`config.mk`:
```
export PLATFORM = ihp-sg13g2
export DESIGN_NAME = fila_param
export DESIGN_NICKNAME = d
export VERILOG_FILES = /design/src/rtl/fila_pkg.sv /design/src/rtl/fila_param_detector_borda.sv /design/src/rtl/fila_param.sv
export SDC_FILE = /design/constraint.sdc
export NUM_CORES = 1
export LEC_CHECK = 0
export BUFFER_PORTS_ARGS = -buffer_cell sg13g2_buf_2
export CORE_MARGIN = 22
export CORE_UTILIZATION = 45
export CTS_BUF_LIST = sg13g2_buf_4 sg13g2_buf_8
export DETAILED_ROUTE_END_ITERATION = 7
export PLACE_DENSITY_LB_ADDON = 0.15
export SETUP_SLACK_MARGIN = 0.2
export SLEW_MARGIN = 10
export SYNTH_ARGS = -nofsm -noshare
export SYNTH_HDL_FRONTEND = slang
export SYNTH_SLANG_ARGS = --single-unit
```
`constraint.sdc`:
```
create_clock -name clock_10KHz -period 1.6 [get_ports clock_10KHz]
set_input_delay 0.24 -clock clock_10KHz [delete_from_list [all_inputs] [get_ports clock_10KHz]]
set_output_delay 0.24 -clock clock_10KHz [all_outputs]
set_load 0.05 [all_outputs]
```
`src/rtl/fila_pkg.sv`:
```
// fila_pkg: shared FSM state and queue-order types for the fila_param queue.
package fila_pkg;
    typedef enum logic [1:0] {IDLE, OP, FLUSH} state_t;
    typedef enum logic {FIFO, LIFO} mode_t;
endpackage

```
`src/rtl/fila_param_detector_borda.sv`:
```
// detector_borda: one-cycle pulse on the rising edge of a level input.
module detector_borda (
    input  logic clock_10KHz,
    input  logic reset,
    input  logic level_in,
    output logic pulse_out
);
    logic level_q;
    always_ff @(posedge clock_10KHz or posedge reset)
        if (reset) level_q <= 1'b0;
        else level_q <= level_in;
    assign pulse_out = level_in & ~level_q;
endmodule

```
`src/rtl/fila_param.sv`:
```
// fila_param: edge-triggered FIFO/LIFO queue; requests detected in IDLE commit one cycle later in OP.
module fila_param
    import fila_pkg::*;
#(
    parameter int DATA_W = 8,
    parameter int DEPTH  = 8,
    parameter int LEN_W  = $clog2(DEPTH) + 1
) (
    input  logic              clock_10KHz,
    input  logic              reset,
    input  logic              enqueue_in,
    input  logic              dequeue_in,
    input  logic              clear_in,
    input  logic              mode_lifo_in,
    input  logic [DATA_W-1:0] data_in,
    output logic [DATA_W-1:0] data_out,
    output logic              data_valid_out,
    output logic [LEN_W-1:0]  len_out,
    output logic              full_out,
    output logic              empty_out,
    output logic              overflow_out,
    output logic              underflow_out
);
    localparam int PTR_W = $clog2(DEPTH);
    state_t state, state_nx;
    mode_t mode;
    logic enq_ev, deq_ev, enq_q, deq_q;
    logic [DATA_W-1:0] data_q;
    logic [DATA_W-1:0] mem [DEPTH];
    logic [PTR_W-1:0] wr_ptr, wr_ptr_nx, head, top, rd_addr, wr_addr;
    logic [LEN_W-1:0] len, len_nx;
    logic commit, wr_en, pop, pass, ovf_set, udf_set, lifo;

    detector_borda u_enq (.clock_10KHz, .reset, .level_in(enqueue_in), .pulse_out(enq_ev));
    detector_borda u_deq (.clock_10KHz, .reset, .level_in(dequeue_in), .pulse_out(deq_ev));

    assign full_out  = len == LEN_W'(DEPTH);
    assign empty_out = len == '0;
    assign len_out   = len;
    assign lifo      = mode == LIFO;
    // FIFO head is derived from the write pointer so only one pointer needs flushing
    assign head      = wr_ptr - len[PTR_W-1:0];
    assign top       = wr_ptr - PTR_W'(1);

    always_comb begin
        state_nx  = clear_in ? FLUSH : (state == IDLE && (enq_ev || deq_ev)) ? OP : IDLE;
        commit    = state == OP && !clear_in;
        pop       = commit && deq_q && !empty_out;
        pass      = commit && enq_q && deq_q && empty_out;
        wr_en     = commit && enq_q && (deq_q ? !empty_out : !full_out);
        ovf_set   = commit && enq_q && !deq_q && full_out;
        udf_set   = commit && deq_q && !enq_q && empty_out;
        rd_addr   = lifo ? top : head;
        // LIFO pop+push replaces the top in place
        wr_addr   = (lifo && pop) ? top : wr_ptr;
        wr_ptr_nx = (wr_en && !(lifo && pop)) ? wr_ptr + PTR_W'(1) :
                    (lifo && pop && !wr_en) ? top : wr_ptr;
        len_nx    = (wr_en && !pop) ? len + LEN_W'(1) :
                    (pop && !wr_en) ? len - LEN_W'(1) : len;
    end

    always_ff @(posedge clock_10KHz or posedge reset) begin
        if (reset) begin
            state          <= IDLE;
            mode           <= FIFO;
            enq_q          <= 1'b0;
            deq_q          <= 1'b0;
            data_q         <= '0;
            wr_ptr         <= '0;
            len            <= '0;
            data_out       <= '0;
            data_valid_out <= 1'b0;
            overflow_out   <= 1'b0;
            underflow_out  <= 1'b0;
        end else begin
            state          <= state_nx;
            data_valid_out <= pop || pass;
            if (state == IDLE && !clear_in) begin
                enq_q  <= enq_ev;
                deq_q  <= deq_ev;
                data_q <= data_in;
            end
            if (state == FLUSH) begin
                wr_ptr        <= '0;
                len           <= '0;
                overflow_out  <= 1'b0;
                underflow_out <= 1'b0;
            end else begin
                wr_ptr        <= wr_ptr_nx;
                len           <= len_nx;
                overflow_out  <= overflow_out || ovf_set;
                underflow_out <= underflow_out || udf_set;
            end
            if (pop) data_out <= mem[rd_addr];
            else if (pass) data_out <= data_q;
            if (empty_out) mode <= mode_lifo_in ? LIFO : FIFO;
        end
    end

    always_ff @(posedge clock_10KHz)
        if (wr_en) mem[wr_addr] <= data_q;
endmodule

```
==> results.sh, run 1 <==
export IMPL_end_kind="flop"
export IMPL_cts_buffers_inserted=17
export IMPL_netlist_area_leader_share_pct=55.1
export IMPL_cts_tree="done"
export IMPL_slew_viol_final=0
export IMPL_cap_violations=0
export IMPL_crit_fanout=6
export IMPL_ir_drop_mv=3.76
export IMPL_grt_pass1_vias=3584
export IMPL_dr_wl_metal4_um=454
export IMPL_start_kind="flop"
export IMPL_reg2regPathDepth=10
export IMPL_wirelength_um=15700
export IMPL_wl_metal3_um=6990
export IMPL_fmax_mhz=688
export IMPL_root_buffer="buf_4"
export IMPL_dr_pass1_iters=4
export IMPL_die_h_um=182
export IMPL_taps=0
export IMPL_final_cell_mix="dfrbpq_1 (89), mux2_1 (75), tiehi (64)"
export IMPL_vias=3400
export IMPL_syn_avg_cell_area_um2=20.7
export IMPL_num_io_pins=31
export IMPL_cp_data_required_time_ns=1.82
export IMPL_clock_sinks=97
export IMPL_grt_pass1_wl_um=24200
export IMPL_ys_seq_elements=97
export IMPL_syn_cell_area_um2=8620
export IMPL_leakage_nw=579
export IMPL_synthCells=417
export IMPL_seq_area_frac_synth_pct=55.1
export IMPL_grt_max_degree=17
export IMPL_grt_usage_pct=6.47
export IMPL_yosysTopAreaCell="dfrbpq_1"
export IMPL_drc=0
export IMPL_grt_overflow_total=0
export IMPL_antenna_cells_inserted=0
export IMPL_critical_path_class="flop to flop"
export IMPL_violations="max-fanout violations"
export IMPL_powerDensity_nw_per_um2=475
export IMPL_fp_dieW_um=182
export IMPL_arrival_ns=1.67
export IMPL_gp_congestion=0.499
export IMPL_hold_class="input port to flop"
export IMPL_synth_warnings=1
export IMPL_drt_initial_drc_count=149
export IMPL_initial_core_util_pct=45.8
export IMPL_worstMarginPinSlew_ns=0.325
export IMPL_clk_path_buf_depth=2
export IMPL_vias_per_cell=5.66
export IMPL_clk_pin_slew_ns=0.04
export IMPL_clk_latency_ns=0.34
export IMPL_finalSetupViolations=0
export IMPL_period_needed_ns=1.45
export IMPL_port_buffers=30
export IMPL_final_common_cell="dfrbpq_1"
export IMPL_status="finished, violations left"
export IMPL_cts_htree_levels=4
export IMPL_min_period_over_period_pct=90.8
export IMPL_tns_ns=0
export IMPL_routedWlPerCell_um=26.2
export IMPL_ant_nets=0
export IMPL_relSlewSlack_pct=87.1
export IMPL_nets=602
export IMPL_fin_skew_ns=0.00477
export IMPL_power_mw=5.07
export IMPL_dp_hpwl_um=10900
export IMPL_ys_types=34
export IMPL_synth_top_cells_by_area="dfrbpq_1 (55%), mux2_1 (16%), a21oi_1 (5.5%), nor2b_1 (3.9%), mux4_1 (3.5%)"
export IMPL_rsz0062_at_grt="yes"
export IMPL_core_um2=18800
export IMPL_rows=36
export IMPL_synth_flop_cell="dfrbpq_1"
export IMPL_area_growth_syn_to_layout_pct=24.0
export IMPL_drive_above_1_share_pct=20.8
export IMPL_design_die_area_um2=33300
export IMPL_final_util_pct=56.8
export IMPL_metal2Wirelength_um=8290
export IMPL_drv_fanout=1
export IMPL_hold_depth=3
export IMPL_antenna_found_initial=0
export IMPL_final_hold_violation_count=0
[sequential cells by signal, indices dropped and copies added (netlist names), 2 cells and up]
signal	count
data_q	8
wr_ptr	3
mem	64
state	2
data_out	8
len_out	4
[final cells by class]
type                    count  area, um2
clock buffers              17        392
flip-flops and latches     97       4770
fillers                   963       8120
repair buffers            129       1340
tie cells                  64        464
inverters                  10       61.7
clock inverters            15       81.6
multi-input cells         269       3580
[worst max-delay path: stages, from the launching register on]
cell      delay (ns)
dfrbpq_2        0.22
nor4_2          0.20
nor4_2          0.09
nand2_2         0.05
buf_1           0.08
buf_2           0.08
and3_2          0.15
nand2_2         0.07
a21oi_2         0.13
buf_8           0.11
mux2_1          0.15
[path summary, 6_finish.rpt]
path                               from      endpoint  slack (ns)
setup / recovery             len_out[0]     mem[3][6]        0.15
hold / removal             mode_lifo_in          lifo        0.07
setup reg to reg             len_out[0]     mem[3][6]        0.15
hold reg to reg            overflow_out  overflow_out        0.29
max in group asynchronous         reset    len_out[1]        0.94
min in group asynchronous         reset     data_q[3]        0.26
[Yosys cell counts (5+ instances only)]
master and number:
nand2_1 10, nor2_1 16, o21ai_1 14, mux2_1 75
buf_1 24, nand2b_1 16, buf_4 7, a21oi_1 52
mux4_1 8, dfrbpq_1 97, nor2b_1 37, inv_1 10
buf_2 8, nor3_1 5
[cell families after synthesis]
logic type / count (synthesis) / synth area share [%]
XOR/XNOR: 7 / 1.18
AO/OA/AOI/OAI: 73 / 7.97
AND/OR/NAND/NOR: 106 / 11.4
multiplexers: 83 / 19.3
flip-flops: 97 / 55.1
other: 1 / 0.0842
buffers and inverters: 50 / 4.94
[timing repair]
item,in CTS,in global routing
pin swaps,10,18
resized for setup,28,48
endpoints found under the hold margin,3,0
hold buffers,3,0
endpoints found under the setup margin,75,78
setup buffers,21,19
[power by group]
part | internal (mW) | switching, mW | total [mW]
Sequential | 3.35 | 0.0341 | 3.38
Combinational | 0.107 | 0.170 | 0.277
Clock | 0.783 | 0.633 | 1.42
[stage by stage]
| stage | cells | cell area (um2) | hold WS (ns) | setup slack, ns |
|---|---|---|---|---|
| global placement | 526 | 9480 | 0.274 | -0.0645 |
| detailed placement | 526 | 9480 | 0.281 | -0.0975 |
| global route | 601 | 10700 | 0.0566 | 0.0464 |
| CTS | 582 | 10300 | 0.0440 | 0.174 |
| finish | 601 | 10700 | 0.0689 | 0.147 |
| floorplan | 480 | 9140 | 0.263 | -0.182 |
[per-layer routing]
metal	part of all wire (%)	GRT usage, %	vias up
Metal4	2.9	0.0950	2
Metal5	0.013	0	-
Metal2	53	15.6	1494
Metal1	-	-	1822
Metal3	44	10.8	82
(Power assumes the default switching activity.)
==> run 2, diff against run 1 <==
--- a/config.mk
+++ b/config.mk
@@ -11,6 +11,7 @@
 export CTS_BUF_LIST = sg13g2_buf_4 sg13g2_buf_8
 export DETAILED_ROUTE_END_ITERATION = 7
 export PLACE_DENSITY_LB_ADDON = 0.15
+export REMOVE_ABC_BUFFERS = 1
 export SETUP_SLACK_MARGIN = 0.2
 export SLEW_MARGIN = 10
 export SYNTH_ARGS = -nofsm -noshare
==> results.sh, run 2 (same netlist as run 1, synthesis figures left out) <==
export IMPL_status="finished, violations left"
export IMPL_violations="max-fanout violations"
export IMPL_cts_htree_levels=4
export IMPL_design_area_um2=10700
export IMPL_holdCritStartpoint="mode_lifo_in"
export IMPL_fp_dieW_um=182
export IMPL_gp_congestion=0.491
export IMPL_final_common_cell="dfrbpq_1"
export IMPL_clk_pin_slew_ns=0.04
export IMPL_fin_skew_ns=0.00456
export IMPL_hold_class="input port to flop"
export IMPL_ir_drop_mv=3.68
export IMPL_powerDensity_nw_per_um2=476
export IMPL_taps=0
export IMPL_root_buffer="buf_4"
export IMPL_cp_data_required_time_ns=1.82
export IMPL_setup_ws_ns=0.149
export IMPL_largest_reg_flops=64
export IMPL_dp_hpwl_um=11000
export IMPL_finalSetupViolations=0
export IMPL_final_cell_mix="dfrbpq_1 (92), mux2_1 (75), tiehi (64)"
export IMPL_drive_above_1_share_pct=20.4
export IMPL_fmax_mhz=689
export IMPL_vias_per_cell=5.76
export IMPL_drv_fanout=1
export IMPL_final_hold_violation_count=0
export IMPL_grt_overflow_total=0
export IMPL_vias=3389
export IMPL_reg2reg_setup_slack_ns=0.15
export IMPL_cts_tree="done"
export IMPL_r2r_start="state[1]"
export IMPL_start_kind="flop"
export IMPL_relSlewSlack_pct=90.5
export IMPL_area_growth_syn_to_layout_pct=23.9
export IMPL_ant_nets=0
export IMPL_clk_latency_ns=0.34
export IMPL_antenna_found_initial=0
export IMPL_hold_depth=3
export IMPL_power_mw=5.08
export IMPL_design_die_area_um2=33300
export IMPL_dr_pass1_iters=4
export IMPL_top_regs="mem: 64 flops, data_out: 8 flops, data_q: 8 flops"
export IMPL_crit_start="state[1]"
export IMPL_antenna_cells_inserted=0
export IMPL_top_register="mem"
export IMPL_min_to="lifo"
export IMPL_crit_fanout=8
export IMPL_num_io_pins=31
export IMPL_initial_core_util_pct=45.8
export IMPL_period_needed_ns=1.45
export IMPL_nets=589
export IMPL_netSwitchingFraction_pct=16.4
export IMPL_slew_viol_final=0
export IMPL_rows=36
export IMPL_worstMarginPinSlew_ns=0.238
export IMPL_end_kind="flop"
export IMPL_leakage_nw=575
export IMPL_clk_path_buf_depth=2
export IMPL_clock_sinks=97
export IMPL_grt_pass1_vias=3495
export IMPL_p_seq_share_pct=66.6
export IMPL_place_ws_ns=-0.0943
export IMPL_place_area_um2=9510
export IMPL_critical_path_class="flop to flop"
export IMPL_core_um2=18800
export IMPL_routedWlPerCell_um=26.6
export IMPL_wirelength_um=15700
export IMPL_grt_pass1_wl_um=24200
export IMPL_grt_max_degree=17
export IMPL_drc=0
export IMPL_power_frac_clock_pct=28.0
export IMPL_internal_power_mw=4.25
export IMPL_p_comb_share_pct=5.4
export IMPL_reg2regPathDepth=9
export IMPL_min_period_over_period_pct=90.7
export IMPL_arrival_ns=1.67
export IMPL_drt_initial_drc_count=103
export IMPL_die_h_um=182
export IMPL_reg2reg_to="mem[1][3]"
export IMPL_cts_buffers_inserted=17
export IMPL_grt_usage_pct=6.54
export IMPL_cap_violations=0
export IMPL_port_buffers=30
export IMPL_rsz0062_at_grt="yes"
export IMPL_p_sw_mw=0.836
export IMPL_tns_ns=0
-- run 2: power by group through the flow --
| stage | clock [mW] | combinational (mW) | sequential (mW) |
|---|---|---|---|
| 2_1_floorplan | 0 | 0.111 | 3.45 |
| 3_3_place_gp | 0 | 0.246 | 3.42 |
| 3_5_place_dp | 0 | 0.248 | 3.42 |
| 4_1_cts | 1.45 | 0.258 | 3.38 |
| 5_1_grt | 1.55 | 0.300 | 3.39 |
| 6_report | 1.42 | 0.275 | 3.38 |
-- run 2: cell type report --
class	instances	area [um2]
Clock buffer	17	392
Clock inverter	15	81.6
Fill cell	992	8130
Inverter	10	56.2
Multi-Input combinational cell	269	3560
Sequential cell	97	4760
Tie cell	64	464
Timing Repair Buffer	116	1360
-- run 2: metal layers --
metal | vias up | wire length, um | GRT usage [%]
Metal1 | 1797 | - | -
Metal2 | 1540 | 8540 | 16.7
Metal3 | 52 | 6660 | 10.1
Metal4 | 0 | 467 | 0.0814
Metal5 | - | 0 | 0
-- run 2: worst max path at each step --
stage,to,slack [ns],cells after the start
after floorplan,mem[0][0],-0.77,6
after global placement,mem[2][6],-0.04,8
after detailed placement,mem[2][7],-0.09,8
after CTS,mem[4][7],0.16,7
after global routing,mem[4][4],0.06,8
final,mem[1][3],0.15,9
-- run 2: critical path: stages (launching register included) --
cell and delay, ns:
dfrbpq_2 0.19, or2_1 0.14, nor4_2 0.19, buf_2 0.12, and2_2 0.12, nand3b_1 0.12
a21oi_2 0.12, nand2_2 0.08, buf_8 0.11, mux2_1 0.14
-- run 2: per-stage QoR --
| step | util [%] | instances | hold WS, ns |
|---|---|---|---|
| after floorplan | - | 440 | 0.263 |
| after global placement | 50.6 | 530 | 0.276 |
| after detailed placement | 50.6 | 530 | 0.276 |
| after CTS | 54.5 | 572 | 0.0515 |
| after global routing | 56.8 | 588 | 0.0334 |
| final | 56.8 | 588 | 0.0649 |
-- run 2: what timing repair did --
action,4_1_cts,5_1_grt
hold buffers,3,0
pin swaps,10,15
gates resized for setup,30,51
endpoints found under the setup margin,76,77
setup buffers,7,16
hold endpoints to repair,3,0
